File: src/rtl/vp_pkg.sv
// Shared types and helpers for the video-pipeline sync controller.
// State encoding and the width function used to size the pixel position counters.
package vp_pkg;

  typedef enum logic [1:0] {
    ST_IDLE   = 2'd0,
    ST_SYNC   = 2'd1,
    ST_LINE   = 2'd2,
    ST_HBLANK = 2'd3
  } state_t;

  localparam int SYNC_W = 3;

  // Bits needed to index 0..value-1; never returns less than 1 so ports stay legal.
  function automatic int clog2(input int value);
    int r;
    r = 0;
    for (int i = 0; i < 31; i++) begin
      if ((1 << i) < value) begin
        r = i + 1;
      end
    end
    return (r < 1) ? 1 : r;
  endfunction

endpackage

File: src/rtl/vp_sync_ctrl_if.sv
// Sync/enable bundle of the RGB->YCbCr pixel pipeline timing controller.
// The master drives raw video timing; the slave returns the aligned, qualified timing.
interface vp_sync_ctrl_if
  import vp_pkg::*;
#(
  parameter int H_ACTIVE = 64,
  parameter int V_ACTIVE = 64
) ();

  localparam int XW = clog2(H_ACTIVE);
  localparam int YW = clog2(V_ACTIVE);

  logic          in_de;
  logic          in_hsync;
  logic          in_vsync;
  logic          out_de;
  logic          out_hsync;
  logic          out_vsync;
  logic [XW-1:0] out_x;
  logic [YW-1:0] out_y;
  logic          sof;
  logic          eol;
  logic          eof;
  logic          line_err;
  logic          frame_err;

  modport master (
    output in_de, in_hsync, in_vsync,
    input  out_de, out_hsync, out_vsync, out_x, out_y,
    input  sof, eol, eof, line_err, frame_err
  );

  modport slave (
    input  in_de, in_hsync, in_vsync,
    output out_de, out_hsync, out_vsync, out_x, out_y,
    output sof, eol, eof, line_err, frame_err
  );

endinterface

File: src/rtl/sync_delay_line.sv
// Fixed-depth shift register for the sync/enable bundle.
// All stages clear on reset so no stale timing survives into the next frame.
module sync_delay_line #(
  parameter int N     = 3,
  parameter int DEPTH = 4
) (
  input  logic         clk,
  input  logic         rst,
  input  logic [N-1:0] din,
  output logic [N-1:0] dout
);

  logic [N-1:0] stage_reg [DEPTH];

  always_ff @(posedge clk) begin
    if (rst) begin
      for (int i = 0; i < DEPTH; i++) begin
        stage_reg[i] <= '0;
      end
    end else begin
      stage_reg[0] <= din;
      for (int i = 1; i < DEPTH; i++) begin
        stage_reg[i] <= stage_reg[i-1];
      end
    end
  end

  assign dout = stage_reg[DEPTH-1];

endmodule

File: src/rtl/vp_sync_ctrl.sv
// Timing controller for the fixed-latency RGB->YCbCr pipeline: delays sync/enable,
// tracks pixel position, gates partial frames and flags malformed lines/frames.
module vp_sync_ctrl
  import vp_pkg::*;
#(
  parameter int LATENCY  = 5,
  parameter int H_ACTIVE = 64,
  parameter int V_ACTIVE = 64
) (
  input logic           clk,
  input logic           rst,
  vp_sync_ctrl_if.slave bus
);

  localparam int XW = clog2(H_ACTIVE);
  localparam int YW = clog2(V_ACTIVE);
  localparam logic [XW-1:0] X_LAST = XW'(H_ACTIVE - 1);
  localparam logic [YW-1:0] Y_LAST = YW'(V_ACTIVE - 1);

  logic [SYNC_W-1:0] d_bus;
  logic              d_vs;
  logic              d_hs;
  logic              d_de;
  logic              vs_prev_reg;
  logic              vs_rise;

  state_t            state_reg;
  state_t            state_next;
  logic [XW-1:0]     x_reg;
  logic [XW-1:0]     x_next;
  logic [YW-1:0]     y_reg;
  logic [YW-1:0]     y_next;
  logic              full_reg;
  logic              full_next;
  logic              lerr_done_reg;
  logic              lerr_done_next;

  logic              emit;
  logic [XW-1:0]     emit_x;
  logic [YW-1:0]     emit_y;
  logic              sof_next;
  logic              eol_next;
  logic              eof_next;
  logic              lerr_next;
  logic              ferr_next;

  logic              de_reg;
  logic              hs_reg;
  logic              vs_reg;
  logic [XW-1:0]     x_out_reg;
  logic [YW-1:0]     y_out_reg;
  logic              sof_reg;
  logic              eol_reg;
  logic              eof_reg;
  logic              lerr_reg;
  logic              ferr_reg;

  // The delay line supplies LATENCY-1 stages; the output registers below are the last one.
  sync_delay_line #(
    .N     (SYNC_W),
    .DEPTH (LATENCY - 1)
  ) u_delay (
    .clk  (clk),
    .rst  (rst),
    .din  ({bus.in_vsync, bus.in_hsync, bus.in_de}),
    .dout (d_bus)
  );

  assign d_vs    = d_bus[2];
  assign d_hs    = d_bus[1];
  assign d_de    = d_bus[0];
  assign vs_rise = d_vs & ~vs_prev_reg;

  always_ff @(posedge clk) begin
    if (rst) begin
      state_reg     <= ST_IDLE;
      x_reg         <= '0;
      y_reg         <= '0;
      full_reg      <= 1'b0;
      lerr_done_reg <= 1'b0;
      vs_prev_reg   <= 1'b0;
    end else begin
      state_reg     <= state_next;
      x_reg         <= x_next;
      y_reg         <= y_next;
      full_reg      <= full_next;
      lerr_done_reg <= lerr_done_next;
      vs_prev_reg   <= d_vs;
    end
  end

  always_comb begin
    state_next     = state_reg;
    x_next         = x_reg;
    y_next         = y_reg;
    full_next      = full_reg;
    lerr_done_next = lerr_done_reg;
    emit           = 1'b0;
    emit_x         = x_reg;
    emit_y         = y_reg;
    sof_next       = 1'b0;
    lerr_next      = 1'b0;
    ferr_next      = 1'b0;

    if (vs_rise) begin
      // Lines completed since sof: y in mid-line, y+1 once the line has closed.
      ferr_next      = (state_reg == ST_LINE) ||
                       ((state_reg == ST_HBLANK) && (y_reg != Y_LAST));
      x_next         = '0;
      y_next         = '0;
      full_next      = 1'b0;
      lerr_done_next = 1'b0;
      if (d_de) begin
        emit       = 1'b1;
        emit_x     = '0;
        emit_y     = '0;
        sof_next   = 1'b1;
        state_next = ST_LINE;
      end else begin
        state_next = ST_SYNC;
      end
    end else begin
      case (state_reg)
        ST_IDLE: begin
        end
        ST_SYNC: begin
          if (d_de) begin
            emit       = 1'b1;
            emit_x     = '0;
            emit_y     = '0;
            sof_next   = 1'b1;
            state_next = ST_LINE;
          end
        end
        ST_LINE: begin
          if (d_de) begin
            if (!full_reg) begin
              emit = 1'b1;
            end else if (!lerr_done_reg) begin
              lerr_next      = 1'b1;
              lerr_done_next = 1'b1;
            end
          end else begin
            lerr_next  = ~full_reg;
            state_next = ST_HBLANK;
          end
        end
        ST_HBLANK: begin
          if (d_de) begin
            if (y_reg != Y_LAST) begin
              emit           = 1'b1;
              emit_x         = '0;
              emit_y         = y_reg + 1'b1;
              y_next         = y_reg + 1'b1;
              lerr_done_next = 1'b0;
              state_next     = ST_LINE;
            end else begin
              ferr_next  = 1'b1;
              state_next = ST_IDLE;
            end
          end
        end
        default: state_next = ST_IDLE;
      endcase
    end

    // x saturates on the last column; further pixels on the line are dropped.
    if (emit) begin
      if (emit_x == X_LAST) begin
        x_next    = emit_x;
        full_next = 1'b1;
      end else begin
        x_next    = emit_x + 1'b1;
        full_next = 1'b0;
      end
    end
  end

  assign eol_next = emit && (emit_x == X_LAST);
  assign eof_next = eol_next && (emit_y == Y_LAST);

  always_ff @(posedge clk) begin
    if (rst) begin
      de_reg    <= 1'b0;
      hs_reg    <= 1'b0;
      vs_reg    <= 1'b0;
      x_out_reg <= '0;
      y_out_reg <= '0;
      sof_reg   <= 1'b0;
      eol_reg   <= 1'b0;
      eof_reg   <= 1'b0;
      lerr_reg  <= 1'b0;
      ferr_reg  <= 1'b0;
    end else begin
      de_reg    <= emit;
      hs_reg    <= d_hs;
      vs_reg    <= d_vs;
      if (emit) begin
        x_out_reg <= emit_x;
        y_out_reg <= emit_y;
      end
      sof_reg   <= sof_next;
      eol_reg   <= eol_next;
      eof_reg   <= eof_next;
      lerr_reg  <= lerr_next;
      ferr_reg  <= ferr_next;
    end
  end

  assign bus.out_de    = de_reg;
  assign bus.out_hsync = hs_reg;
  assign bus.out_vsync = vs_reg;
  assign bus.out_x     = x_out_reg;
  assign bus.out_y     = y_out_reg;
  assign bus.sof       = sof_reg;
  assign bus.eol       = eol_reg;
  assign bus.eof       = eof_reg;
  assign bus.line_err  = lerr_reg;
  assign bus.frame_err = ferr_reg;

endmodule

File: src/flat_wrapper.sv
// flat-port wrapper written by rule: the top's interface ports become plain ports
module vp_sync_ctrl_flat import vp_pkg::*;
#(
  parameter int LATENCY  = 5,
  parameter int H_ACTIVE = 64,
  parameter int V_ACTIVE = 64
)
  (clk, rst, bus_in_de, bus_in_hsync, bus_in_vsync, bus_out_de, bus_out_hsync, bus_out_vsync, bus_out_x, bus_out_y, bus_sof, bus_eol, bus_eof, bus_line_err, bus_frame_err);
  vp_sync_ctrl_if #(.H_ACTIVE(H_ACTIVE), .V_ACTIVE(V_ACTIVE)) bus_i ();
  input logic clk;
  input logic rst;
  input wire logic [$bits(bus_i.in_de)-1:0] bus_in_de;
  input wire logic [$bits(bus_i.in_hsync)-1:0] bus_in_hsync;
  input wire logic [$bits(bus_i.in_vsync)-1:0] bus_in_vsync;
  output wire logic [$bits(bus_i.out_de)-1:0] bus_out_de;
  output wire logic [$bits(bus_i.out_hsync)-1:0] bus_out_hsync;
  output wire logic [$bits(bus_i.out_vsync)-1:0] bus_out_vsync;
  output wire logic [$bits(bus_i.out_x)-1:0] bus_out_x;
  output wire logic [$bits(bus_i.out_y)-1:0] bus_out_y;
  output wire logic [$bits(bus_i.sof)-1:0] bus_sof;
  output wire logic [$bits(bus_i.eol)-1:0] bus_eol;
  output wire logic [$bits(bus_i.eof)-1:0] bus_eof;
  output wire logic [$bits(bus_i.line_err)-1:0] bus_line_err;
  output wire logic [$bits(bus_i.frame_err)-1:0] bus_frame_err;
  assign bus_i.in_de = bus_in_de;
  assign bus_i.in_hsync = bus_in_hsync;
  assign bus_i.in_vsync = bus_in_vsync;
  assign bus_out_de = bus_i.out_de;
  assign bus_out_hsync = bus_i.out_hsync;
  assign bus_out_vsync = bus_i.out_vsync;
  assign bus_out_x = bus_i.out_x;
  assign bus_out_y = bus_i.out_y;
  assign bus_sof = bus_i.sof;
  assign bus_eol = bus_i.eol;
  assign bus_eof = bus_i.eof;
  assign bus_line_err = bus_i.line_err;
  assign bus_frame_err = bus_i.frame_err;
  vp_sync_ctrl #(.LATENCY(LATENCY), .H_ACTIVE(H_ACTIVE), .V_ACTIVE(V_ACTIVE)) u_core (.clk(clk), .rst(rst), .bus(bus_i));
endmodule
File: config.mk
export PLATFORM = asap7
export DESIGN_NAME = vp_sync_ctrl_flat
export DESIGN_NICKNAME = d
export VERILOG_FILES = /design/src/rtl/vp_pkg.sv /design/src/rtl/vp_sync_ctrl_if.sv /design/src/rtl/sync_delay_line.sv /design/src/rtl/vp_sync_ctrl.sv /design/src/flat_wrapper.sv
export SDC_FILE = /design/constraint.sdc
export NUM_CORES = 1
export LEC_CHECK = 0
export BUFFER_PORTS_ARGS = -buffer_cell BUFx2_ASAP7_75t_R
export CAP_MARGIN = 20
export CORE_MARGIN = 2
export CORE_UTILIZATION = 51
export CORNER = BC
export CTS_CLUSTER_SIZE = 14
export DETAILED_ROUTE_END_ITERATION = 8
export PLACE_DENSITY = 0.81
export SYNTH_ARGS = -nofsm -noshare
export SYNTH_HDL_FRONTEND = slang
export SYNTH_SLANG_ARGS = --single-unit
File: constraint.sdc
# times in ps, capacitances in fF
create_clock -name clk -period 200 [get_ports clk]
set_input_delay 30 -clock clk [delete_from_list [all_inputs] [get_ports clk]]
set_output_delay 30 -clock clk [all_outputs]
set_load 0.5 [all_outputs]
# After elaboration in Yosys (flattened, before gate mapping)
# Memories as Yosys holds them, arrays and structs flattened.
# Index checks and enable logic that the tools add are counted.
# Widths: inputs -> output; s select.
[totals]
ram_bits = 12
output_inout_bits = 20
input_bits = 5
register_bits = 36
mem_count = 1
word_cells = 101
[op_classes]
n_eq_ne = 13
n_reduce_logical = 11
n_mux = 51
n_bitwise = 8
n_addsub = 2
[mem_list]
columns = ["memory", "words", "width", "read_ports", "rd_ports_with_merged_regs", "wr", "line_no", "source"]
rows = [
  ["u_core.u_delay.stage_reg", 4, 3, 4, 0, 4, "sync_delay_line.sv:13", "logic [N-1:0] stage_reg [DEPTH];"],
]
[ops]
columns = ["operator", "count"]
rows = [
  ["$mux 6", 11],
  ["$mux 1", 25],
  ["$pmux 6 s2", 2],
  ["$add 6x1->6 const B", 2],
  ["$eq 6x6->1 const B", 2],
  ["$mux 2", 6],
  ["$mux 3", 4],
  ["$ne 2x1->1 const B", 3],
  ["$ne 3x1->1 const B", 2],
  ["$ne 6x6->1 const B", 1],
  ["$pmux 2 s3", 1],
  ["$reduce_and 5->1", 1],
  ["$eq 2x2->1 const B", 2],
  ["$or 1x1->1", 4],
  ["$reduce_and 4->1", 1],
  ["$reduce_bool 2->1", 2],
  ["$reduce_bool 4->1", 1],
  ["$logic_and 1x1->1", 3],
  ["$ne 3x3->1 const B", 1],
  ["$not 1->1", 3],
  ["$pmux 1 s3", 1],
  ["$reduce_or 3->1", 1],
  ["$eq 2x1->1 const B", 1],
  ["$ne 2x2->1 const B", 1],
  ["other kinds (4)", 4],
]

# Logic depth before layout (Yosys ltp)
# Gate-level depths: netlist of the first run.
[logic_depth]
ltp_word = 8
depth_mapped = 8
ltp_nobuf = 6

# By module
# From an unflattened synthesis of the first run, not the netlist that was laid out.
[unflattened]
cells_unflattened = 257
area_unflattened_um2 = 33.621
[modules_own_cells]
columns = ["mod", "cells_per_inst", "seq_area_each_um2", "n_inst", "area_each_um2"]
rows = [
  ["vp_sync_ctrl", 228, 10.498, 1, 28.358],
  ["sync_delay_line", 29, 3.499, 1, 5.263],
]

# Worst setup path before layout of the first run
# No wires, ideal clock.
[synth_path]
kind = "reg2reg"
startpoint = "register u_core.state_reg[1]"
endpoint = "register u_core.eof_reg (netlist: u_core.bus.eof)"
required_time_ps = 184.6
synth_period_minus_slack_ps = 226.9
path_stages_with_launch = 9
setup_slack_ps = -26.9
t_arrival_ps = 211.5
setup_ps = 15.4
path_buffers = 2
cell_sequence = "DFFHQNx1 OR2x2 BUFx4f AO21x1 BUFx6f OR3x1 NAND2x1 AND5x1 AND4x2"
[synth_between]
elab_chain_cells = 6
word_cells_on_any_way = 13
cone_classes = "5 x eq/ne; 6 x mux; 2 x reduce/logical"
[synth_rtl]
columns = ["item", "line_no", "source"]
rows = [
  ["start, declared", "vp_sync_ctrl.sv:27", "state_t state_reg;"],
  ["start signal, assigned", "vp_sync_ctrl.sv:83", "state_reg <= state_next;"],
  ["$eq 2x2->1 or $eq 2x1->1 (tied branches)", "vp_sync_ctrl.sv:123", "case (state_reg)"],
  ["$pmux 6 s2", "vp_sync_ctrl.sv:123", ""],
  ["$mux 6", "vp_sync_ctrl.sv:105", "if (vs_rise) begin"],
  ["$eq 6x6->1", "vp_sync_ctrl.sv:179", "assign eol_next = emit && (emit_x == X_LAST);"],
  ["$logic_and 1x1->1", "vp_sync_ctrl.sv:179", ""],
  ["$logic_and 1x1->1 *", "vp_sync_ctrl.sv:180", "assign eof_next = eol_next && (emit_y == Y_LAST);"],
  ["end signal, assigned", "vp_sync_ctrl.sv:204", "eof_reg <= eof_next;"],
  ["end, declared", "vp_sync_ctrl.sv:54", "logic eof_reg;"],
]
# Every way passes the cells marked *; elsewhere a longest branch is shown, timed or not.
# A chain may end at the register's enable or synchronous reset.

# Final worst setup path of the first run
[layout_path]
startpoint = "register u_core.y_reg[5]"
endpoint = "register u_core.eof_reg (netlist: u_core.bus.eof)"
[layout_between]
elab_chain_cells = 8
word_cells_on_any_way = 19
cone_classes = "1 x add/sub; 3 x eq/ne; 13 x mux; 2 x reduce/logical"
[layout_rtl]
columns = ["item", "line_no", "source"]
rows = [
  ["start, declared", "vp_sync_ctrl.sv:31", "logic [YW-1:0] y_reg;"],
  ["start signal, assigned", "vp_sync_ctrl.sv:85", "y_reg <= y_next;"],
  ["parallel branches: the longest is 7 deep, another holds $add 6x1->6", "-", ""],
  ["$logic_and 1x1->1 *", "vp_sync_ctrl.sv:180", ""],
]
# Every way passes the cells marked *.

==> flow_summary.toml, run 1 <==
[global_route]
grt_max_degree = 21
grt_usage_pct = 5.17
overflow = 0
grt_pass1_wl_um = 1000
grt_pass1_vias = 2184

[timing]
setup_ws_ps = -3.74
fin_crit_ps = 204
max_freq_ghz = 4.91
period_share_pct = 102
hold_violations = 0
slew_viol_final = 0
worst_slew_pin_slew_ps = 51.9
clock_skew_ps = 3.91
slew_headroom_pct = 83.8
rsz0062_at_grt = "true"
setup_violations = 4

[placed_design]
dpl.cell_count = 348
dp_hpwl_um = 452
place_congestion = 0.580
portBuffers = 24
dp_slack_ps = -5.28
placed_area_um2 = 37.8

[die]
core_um2 = 59.6
die_w_um = 12.0
die_y_um = 12.0
rows = 28
dieArea_um2 = 143
num_io_pins = 25
initial_core_util_pct = 54.4

[drt]
drt_pass1_iterations = 4
drtAntennaViolNets = 0
viasPerCell = 6.42
wl_per_cell_um = 1.68
drcViolationCount = 0
via_count = 2343
wirelength_um = 614
drt_iter0_drc = 96

[final_layout]
final_common_cell = "DFFHQNx1"
layoutNonFillerInstCount = 365
antenna_cells = 0
largest_reg_flops = 12
syn_to_final_growth_pct = 22.9
drive_above_1_share_pct = 44.7
layout.nets = 313
seq_area_um2 = 14.0
fin_util_pct = 66.8
stdcell_area_um2 = 39.8
layout_common_cells = "DFFHQNx1 (47), BUFx3 (37), INVx1 (35)"
multiInputGateArea_um2 = 15.7
n_fill_cell = 307

[yosys]
synth_xor_area_share_pct = 0
seq_area_frac_synth_pct = 43.2
synthAdderAreaFrac_pct = 0
synth_compound_area_share_pct = 22.0
syn-cell-area_um2 = 32.4
ys_seq_elements = 48
synthArstFlopShare_pct = 0
yosys.area_share.simple_pct = 25.6
synth_area_per_cell_um2 = 0.133
ys_types = 36
syn_inst = 243
synthFlopType = "DFFHQNx1"
ys_warn_count = 1
synth_nets = 248
synth_comb_area_leader = "simple AND/OR/NAND/NOR gates"

[worst_setup_path]
crit_fanout = 7
cp-start-kind = "flip-flop"
critPathRequiredTime_ps = 234
cp-end-kind = "flip-flop"
arrival_ps = 237
crit_type = "reg -> reg"

[pwr]
p_leak_uw = 0.0291
peakVddDrop_v = 0.00473
cellPowerDensity_nw_per_um2 = 14200
total_power_uw = 564

[run]
drv_cap = 0

[clocking]
cts_tree = "done"
cts_buffers = 5
cts_htree_levels = 2
root_buffer = "BUFx2"
path_clk_slew_ps = 35
cts.sinks = 48
clock_latency_ps = 43
cts_buffer_depth = 2

[min_path]
hold_class = "in -> reg"

[outcome]
status = "finished with violations"
violations = "setup timing"
[Yosys cell counts (7+ instances only)]
cell type  instances  share of area (%)
AO21x1            14                3.8
OA211x2           14                5.0
NOR2x1            21                5.7
OR3x1              8                2.2
OR2x2              8                2.2
DFFHQNx1          48                 43
AND3x1            13                3.5
INVx1             35                4.7
AND2x2             9                2.4
OA21x2             7                2.2
NAND2x1            8                2.2
OAI21x1            8                2.9
[what timing repair did]
action                                  CTS  global route
setup buffers                             3             2
gates resized for setup                   3             6
endpoints found under the hold margin     3             0
pin swaps                                11             5
hold buffers                              3             0
gates cloned                              1             0
endpoints found under the setup margin    6             9
[critical path, cell delays in order, from the launching register on]
cell,delay (ps)
DFFHQNx1,44
OR4x2,23
OA31x2,25
OA31x2,29
AND2x2,20
AND3x4,25
AND4x2,26
[final timing paths]
check	slack, ps	to	start	cells past startpoint
min	7	u_core.u_delay.stage_reg[0][2]	bus_in_vsync	3
min reg2reg	32	u_core.u_delay.stage_reg[2][0]	u_core.u_delay.stage_reg[1][0]	1
max reg2reg	-4	u_core.bus.eof	u_core.y_reg[5]	6
max	-4	u_core.bus.eof	u_core.y_reg[5]	6
[through the flow]
step                hold slack, ps  setup TNS (ps)
global route                  4.64           -42.0
floorplan                     32.2           -98.5
finish                        7.19           -6.59
detailed placement            33.1           -15.8
CTS                           6.16           -2.43
global placement              33.1           -8.31
[cell families after synthesis]
family / after synthesis
buffers and inverters: 48
AND/OR/NAND/NOR: 87
flip-flops: 48
AO/OA/AOI/OAI: 60
[per-layer routing]
metal / track usage (%) / routed length [um]
M2: 11.2 / 231
M3: 10.6 / 314
M4: 2.01 / 58
M5: 1.17 / 9
M6: 0 / 0
M7: 0 / 0
[where the power goes]
group	leakage, uW	switching, uW	internal (uW)
Combinational	0.0208	13.4	10.6
Clock	0.000409	129	45.9
Sequential	0.00794	1.91	363
[layout make-up]
cell class / instances / area share (%)
clock inverter: 3 / 1.17
clock buffer: 5 / 0.915
inverter: 35 / 3.84
timing repair buffer: 70 / 15.3
sequential: 48 / 35.2
multi-input combinational: 148 / 39.5
tap: 56 / 4.10
No activity file was read; power rests on OpenSTA's default activity.
==> inputs of run 2 (changes only) <==
--- a/config.mk
+++ b/config.mk
@@ -15,4 +15,6 @@
 export PLACE_DENSITY = 0.81
 export SYNTH_ARGS = -nofsm -noshare
 export SYNTH_HDL_FRONTEND = slang
+export SYNTH_HIERARCHICAL = 1
+export SYNTH_MINIMUM_KEEP_SIZE = 0
 export SYNTH_SLANG_ARGS = --single-unit
==> run 2 against run 1 <==
  * The flow now finishes without violations
  * Sequential power increased by 1%
  * Synthesized cell count up 5.8%
  * Area after synthesis rose by 3.7%
  * Clock skew grew 0.62 ps
  * Routed wire length fell by 4.6%
  * Sequential cell count unchanged
  * Maximum frequency is 2.9% higher
==> flow_summary.toml, run 2 <==
[run]
drv_cap = 0

[drt]
via_count = 2360
wirelength_um = 586
wl_per_cell_um = 1.59
drcViolationCount = 0
drtAntennaViolNets = 0
drt_iter0_drc = 72
viasPerCell = 6.41
drt_pass1_iterations = 2

[worst_setup_path]
slowest_stage = "DFFHQNx1"
crit_type = "reg -> reg"
critPathRequiredTime_ps = 232
cp-start-kind = "flip-flop"
crit_fanout = 10
cp-end-kind = "flip-flop"
critPathMaxStageDelay_ps = 52
path_cells = "INVx1 -> AND4x2 -> NOR3x1 -> BUFx3 -> OR5x1 -> OAI21x1"
arrival_ps = 230

[final_layout]
layout.nets = 314
antenna_cells = 0
layout_common_cells = "DFFHQNx1 (47), INVx1 (41), BUFx2 (32)"
final_common_cell = "DFFHQNx1"
largest_reg_flops = 12
n_fill_cell = 316
drive_above_1_share_pct = 41.9
syn_to_final_growth_pct = 19.3

[clocking]
cts_tree = "done"
cts_htree_levels = 2
cts.sinks = 48
path_clk_slew_ps = 34
cts_buffers = 5
cts_buffer_depth = 2
root_buffer = "BUFx2"
clock_latency_ps = 43

[yosys]
ys_seq_elements = 48
yosysMostFrequentCell = "DFFHQNx1"
syn_inst = 257
ys_types = 38
synth_area_leaders = "DFFHQNx1 (42%), OA211x2 (6.6%), INVx1 (5.5%), NOR2x1 (4.4%), AND2x2 (3.4%)"
syn-cell-area_um2 = 33.6
synthFlopType = "DFFHQNx1"
synth_top_cell_area_share_pct = 41.6
yosys-top-cells-count = "DFFHQNx1 (48), INVx1 (42), OA211x2 (19), NOR2x1 (17), AND2x2 (13)"
ys_warn_count = 34
seq_area_frac_synth_pct = 41.6
yosys.area.top_type = "DFFHQNx1"
synth_area_per_cell_um2 = 0.131
synthArstFlopShare_pct = 0
synth_nets = 262

[global_route]
overflow = 0
grt_pass1_vias = 2136
grt_usage_pct = 4.77
grt_max_degree = 16
grt_pass1_wl_um = 932

[die]
rows = 29
die_w_um = 12.1
dieArea_um2 = 147
initial_core_util_pct = 53.4
num_io_pins = 25
core_um2 = 63.0
die_y_um = 12.1

[timing]
clock_skew_ps = 4.53
setup_violations = 0
period_share_pct = 99.0
max_freq_ghz = 5.05
slew_viol_final = 0
worst_slew_pin_slew_ps = 56.2
hold_violations = 0
setup_ws_ps = 2.05
slew_headroom_pct = 82.4
fin_crit_ps = 198

[placed_design]
dp_slack_ps = -0.614
place_congestion = 0.572
portBuffers = 24
dp_hpwl_um = 442

[min_path]
hold_class = "in -> reg"

[pwr]
peakVddDrop_v = 0.00639
p_leak_uw = 0.0285
total_power_uw = 663
cellPowerDensity_nw_per_um2 = 16500

[outcome]
status = "complete, no violations"
## run 2: cell types whose count changed after synthesis, moves of 5 or more
cell     change
OR3x4        -5
OR4x1        +6
OA211x2      +5
INVx1        +7
## run 2: kinds of logic after synthesis
logic type,share of synthesized area (%)
DFF,41.6
buffers and inverters,11.0
and+or+nand+nor,27.5
AOI/OAI and AO/OA,19.9
## run 2: worst max-delay path, delay by kind of cell (launching register included)
family | cells | cell delay, ps
and+or+nand+nor | 3 | 89
DFF | 1 | 52
buffers and inverters | 2 | 38
AOI/OAI and AO/OA | 1 | 7
## run 2: area by class of cell
cell class	count	area (um2)	area share [%]
Clock buffer	7	1.04	2.58
Clock inverter	1	0.0729	0.182
Inverter	43	2.00	4.98
Multi-Input combinational cell	151	16.3	40.6
Sequential cell	48	14.0	34.9
Tap cell	58	1.69	4.22
Timing Repair Buffer	60	5.03	12.5
## run 2: per-layer routing
metal  up-vias  share of wire [%]  global-route usage (%)  wire [um]
M1         976                  -                       -          -
M2        1224                 39                    10.2        226
M3         141                 48                    9.59        280
M4          19                 11                    2.04         67
M5           0                2.0                    1.21         12
M6           0                  0                       0          0
M7           -                  0                       0          0
## run 2: power by group
part	internal, uW	switching [uW]
combinational	15.4	17.9
clock	138	122
sequential	366	3.64
total	519	144
## run 2: per-stage QoR
step	hold WS (ps)	util [%]	TNS, ps	cells	cell area (um2)
after global routing	3.87	63.7	-1.33	368	40.1
after CTS	5.84	62.9	-0.400	364	39.6
after global placement	33.0	60.5	0	352	38.1
final	5.87	63.7	0	368	40.1
after detailed placement	33.3	60.5	-0.614	352	38.1
after floorplan	31.1	-	-228	257	34.0
## run 2: path summary, 6_finish.rpt
kind,endpoint,start,slack (ps),cells after the start
max reg2reg,u_core/x_reg[5],u_core/state_reg[1],2,6
min,u_core/bus.out_x[2],rst,6,2
max,u_core/x_reg[5],u_core/state_reg[1],2,6
min reg2reg,u_core/u_delay/stage_reg[1][1],u_core/u_delay/stage_reg[0][1],35,1
## run 2: timing repair
action                                 in CTS  in global routing
setup buffers                               1                  4
resized for setup                           3                  3
setup endpoints to repair                   2                  4
endpoints found under the hold margin       3                  0
pin swaps                                   2                  9
hold buffers                                3                  0
==> inputs of run 3 (changes only) <==
--- a/config.mk
+++ b/config.mk
@@ -5,6 +5,7 @@
 export SDC_FILE = /design/constraint.sdc
 export NUM_CORES = 1
 export LEC_CHECK = 0
+export ABC_AREA = 1
 export BUFFER_PORTS_ARGS = -buffer_cell BUFx2_ASAP7_75t_R
 export CAP_MARGIN = 20
 export CORE_MARGIN = 2
==> run 3 against run 2 <==
  * The run now ends with setup timing unresolved
  * Area after synthesis up 3.6%
  * Core utilization up 2.8 points
  * Sequential cell count unchanged
  * Hold slack better by 0.80 ps
  * Cell area up 10%
  * Critical endpoint is now u_core/x_reg[1]
  * Global-route usage up 0.066 points
  * Sequential share of layout area down 3.1 points
  * Count of clock-buffer cells in the layout down 1
  * Non-clock buffer count up 18
  * Via count down 3.2%
==> flow_summary.toml, run 3 <==
[outcome]
status = "finished with violations"
violations = "setup timing"

[die]
die_y_um = 12.3
num_io_pins = 25
die_w_um = 12.3
dieArea_um2 = 150
rows = 30
core_um2 = 66.5
initial_core_util_pct = 52.4

[clocking]
cts_buffers = 5
path_clk_slew_ps = 35
clock_latency_ps = 44
cts_tree = "done"
cts.sinks = 48
root_buffer = "BUFx2"
cts_htree_levels = 2
cts_buffer_depth = 2

[min_path]
hold_path_startpoint = "bus_in_de"
hold_class = "in -> reg"

[placed_design]
dpl.cell_count = 377
place_congestion = 0.529
portBuffers = 24
dp_hpwl_um = 471

[run]
drv_cap = 0

[worst_setup_path]
arrival_ps = 233
crit_type = "reg -> reg"
critPathTopFamily = "flip-flops"
cp-start-kind = "flip-flop"
critPathRequiredTime_ps = 233
crit_buf_inv = 2
critPathMaxStageDelay_ps = 57
cp-end-kind = "flip-flop"
path_cells = "BUFx3 -> AOI21x1 -> OAI21x1 -> BUFx3 -> NAND2x1 -> XOR2x2 -> AOI22x1 -> NAND2x1"
rr_startpoint = "u_core/state_reg[0]"
startpoint = "u_core/state_reg[0]"
crit_fanout = 4
slowest_stage = "DFFHQNx2"

[timing]
slew_viol_final = 0
fin_crit_ps = 200
rsz0062_at_grt = "true"
hold_violations = 0
max_freq_ghz = 5.00
setup_violations = 1
period_share_pct = 100
tns_ps = -0.0690
clock_skew_ps = 5.25
setup_ws_ps = -0.0690
slew_headroom_pct = 83.8
timing.hold.ws_ps = 6.67
worst_slew_pin_slew_ps = 51.8

[global_route]
grt_max_degree = 19
overflow = 0
grt_usage_pct = 4.84
grt_pass1_vias = 2179
grt_pass1_wl_um = 969

[final_layout]
drive_above_1_share_pct = 47.4
layout_common_cells = "BUFx3 (45), DFFHQNx1 (44), INVx1 (41)"
layoutNonFillerInstCount = 402
final_common_cell = "BUFx3"
largest_reg_flops = 12
syn_to_final_growth_pct = 26.7
antenna_cells = 0
layout.nets = 346

[drt]
drt_iter0_drc = 44
wl_per_cell_um = 1.48
drt_pass1_iterations = 2
viasPerCell = 5.68
drtAntennaViolNets = 0
wirelength_um = 596
drcViolationCount = 0
via_count = 2284

[yosys]
syn-cell-area_um2 = 34.8
synth_area_per_cell_um2 = 0.134
synth_area_leaders = "DFFHQNx1 (40%), NOR2x2 (7.9%), INVx1 (5.9%), NAND2x1 (5.3%), NOR2x1 (5.0%)"
synthArstFlopShare_pct = 0
syn_inst = 260
synth_nets = 265
yosysMostFrequentCell = "DFFHQNx1"
ys_warn_count = 34
synth_top_cell_area_share_pct = 40.2
yosys.area.top_type = "DFFHQNx1"
synthFlopType = "DFFHQNx1"
ys_seq_elements = 48
seq_area_frac_synth_pct = 40.2
ys_types = 30
yosys-top-cells-count = "DFFHQNx1 (48), INVx1 (47), NAND2x1 (21), NOR2x1 (20), NOR2x2 (19)"

[pwr]
power_switching_uw = 155
p_leak_uw = 0.0314
cellPowerDensity_nw_per_um2 = 14500
peakVddDrop_v = 0.00334
p_int_uw = 487
p_sw_share_pct = 24.1
clockPowerShare_pct = 37.7
seq_power_share_pct = 57.2
comb_power_share_pct = 5.1
==> run 3: cell types whose count changed in the layout (fill, tap and decap cells not counted), sizes merged, moves of 5 or more <==
cell,before,now
OR4,7,2
AND3,9,3
INV,44,57
NAND2,10,26
AND2,16,10
OR3,10,0
OR2,8,0
NOR2,17,39
AOI21,2,12
AND5,6,0
BUF,67,84
OAI22,1,7
OA211,19,5
==> run 3: per-layer routing <==
metal  GRT usage [%]  share of wire [%]  vias up  wire [um]
M3              10.1                 51       70        301
M4              1.82                7.2       12         43
M7                 0                  0        -          0
M1                 -                  -      979          -
M6                 0                  0        0          0
M2              10.4                 40     1223        241
M5              1.06                1.3        0          8
==> run 3: timing repair <==
item | CTS | global route
gates resized for setup | 2 | 13
hold endpoints to repair | 3 | 0
hold buffers | 3 | 0
pin swaps | 2 | 13
setup buffers | 6 | 8
endpoints found under the setup margin | 6 | 18
==> run 3: worst register-to-register path, stage delays in order (launching register included) <==
cell and delay, ps:
DFFHQNx2 57, BUFx3 19, AOI21x1 16, OAI21x1 19
BUFx3 22, NAND2x1 12, XOR2x2 28, AOI22x1 8
NAND2x1 11
==> run 3: cell type report <==
class                      count  area [um2]
fill                         370        22.3
timing repair buffer          78        6.78
tap                           60        1.75
sequential                    48        14.1
clock buffer                   6       0.802
clock inverter                 2       0.190
multi-input combinational    153        17.8
inverter                      55        2.74
==> run 3: per-stage QoR <==
stage | total power, uW | area, um2 | worst slack [ps] | utilization [%]
after global routing | 654 | 44.2 | -7.83 | 66.4
after CTS | 640 | 43.0 | 0.0276 | 64.7
after floorplan | 404 | 34.9 | -23.2 | -
after detailed placement | 410 | 41.2 | -2.71 | 62.0
final | 642 | 44.2 | -0.0690 | 66.4
after global placement | 409 | 41.2 | 2.37 | 62.0
==> run 3: logic make-up (layout without fill, tap and decap cells) <==
kind of cell / count (synthesis) / count (layout) / synth area share [%]
AO/OA/AOI/OAI: 58 / 58 / 19.5
XOR/XNOR: 4 / 4 / 1.84
buffers and inverters: 59 / 141 / 9.16
flip-flops: 48 / 48 / 40.2
AND/OR/NAND/NOR: 91 / 91 / 29.3
==> run 3: worst paths after layout <==
path	endpoint	slack, ps	depth (start not counted)
worst max-delay path	u_core/x_reg[1]	-0.07	8
worst min register to register	u_core/bus.out_y[1]	36	1
worst min-delay path	u_core/u_delay/stage_reg[0][0]	7	4
worst max register to register	u_core/x_reg[1]	-0.07	8
==> run 3: power by group through the flow <==
stage | sequential, uW | combinational [uW] | clock (uW)
3_3_place_gp | 381 | 28.6 | 0
4_1_cts | 367 | 31.1 | 242
2_1_floorplan | 381 | 23.4 | 0
5_1_grt | 367 | 34.4 | 252
6_report | 367 | 33.0 | 242
3_5_place_dp | 381 | 28.8 | 0
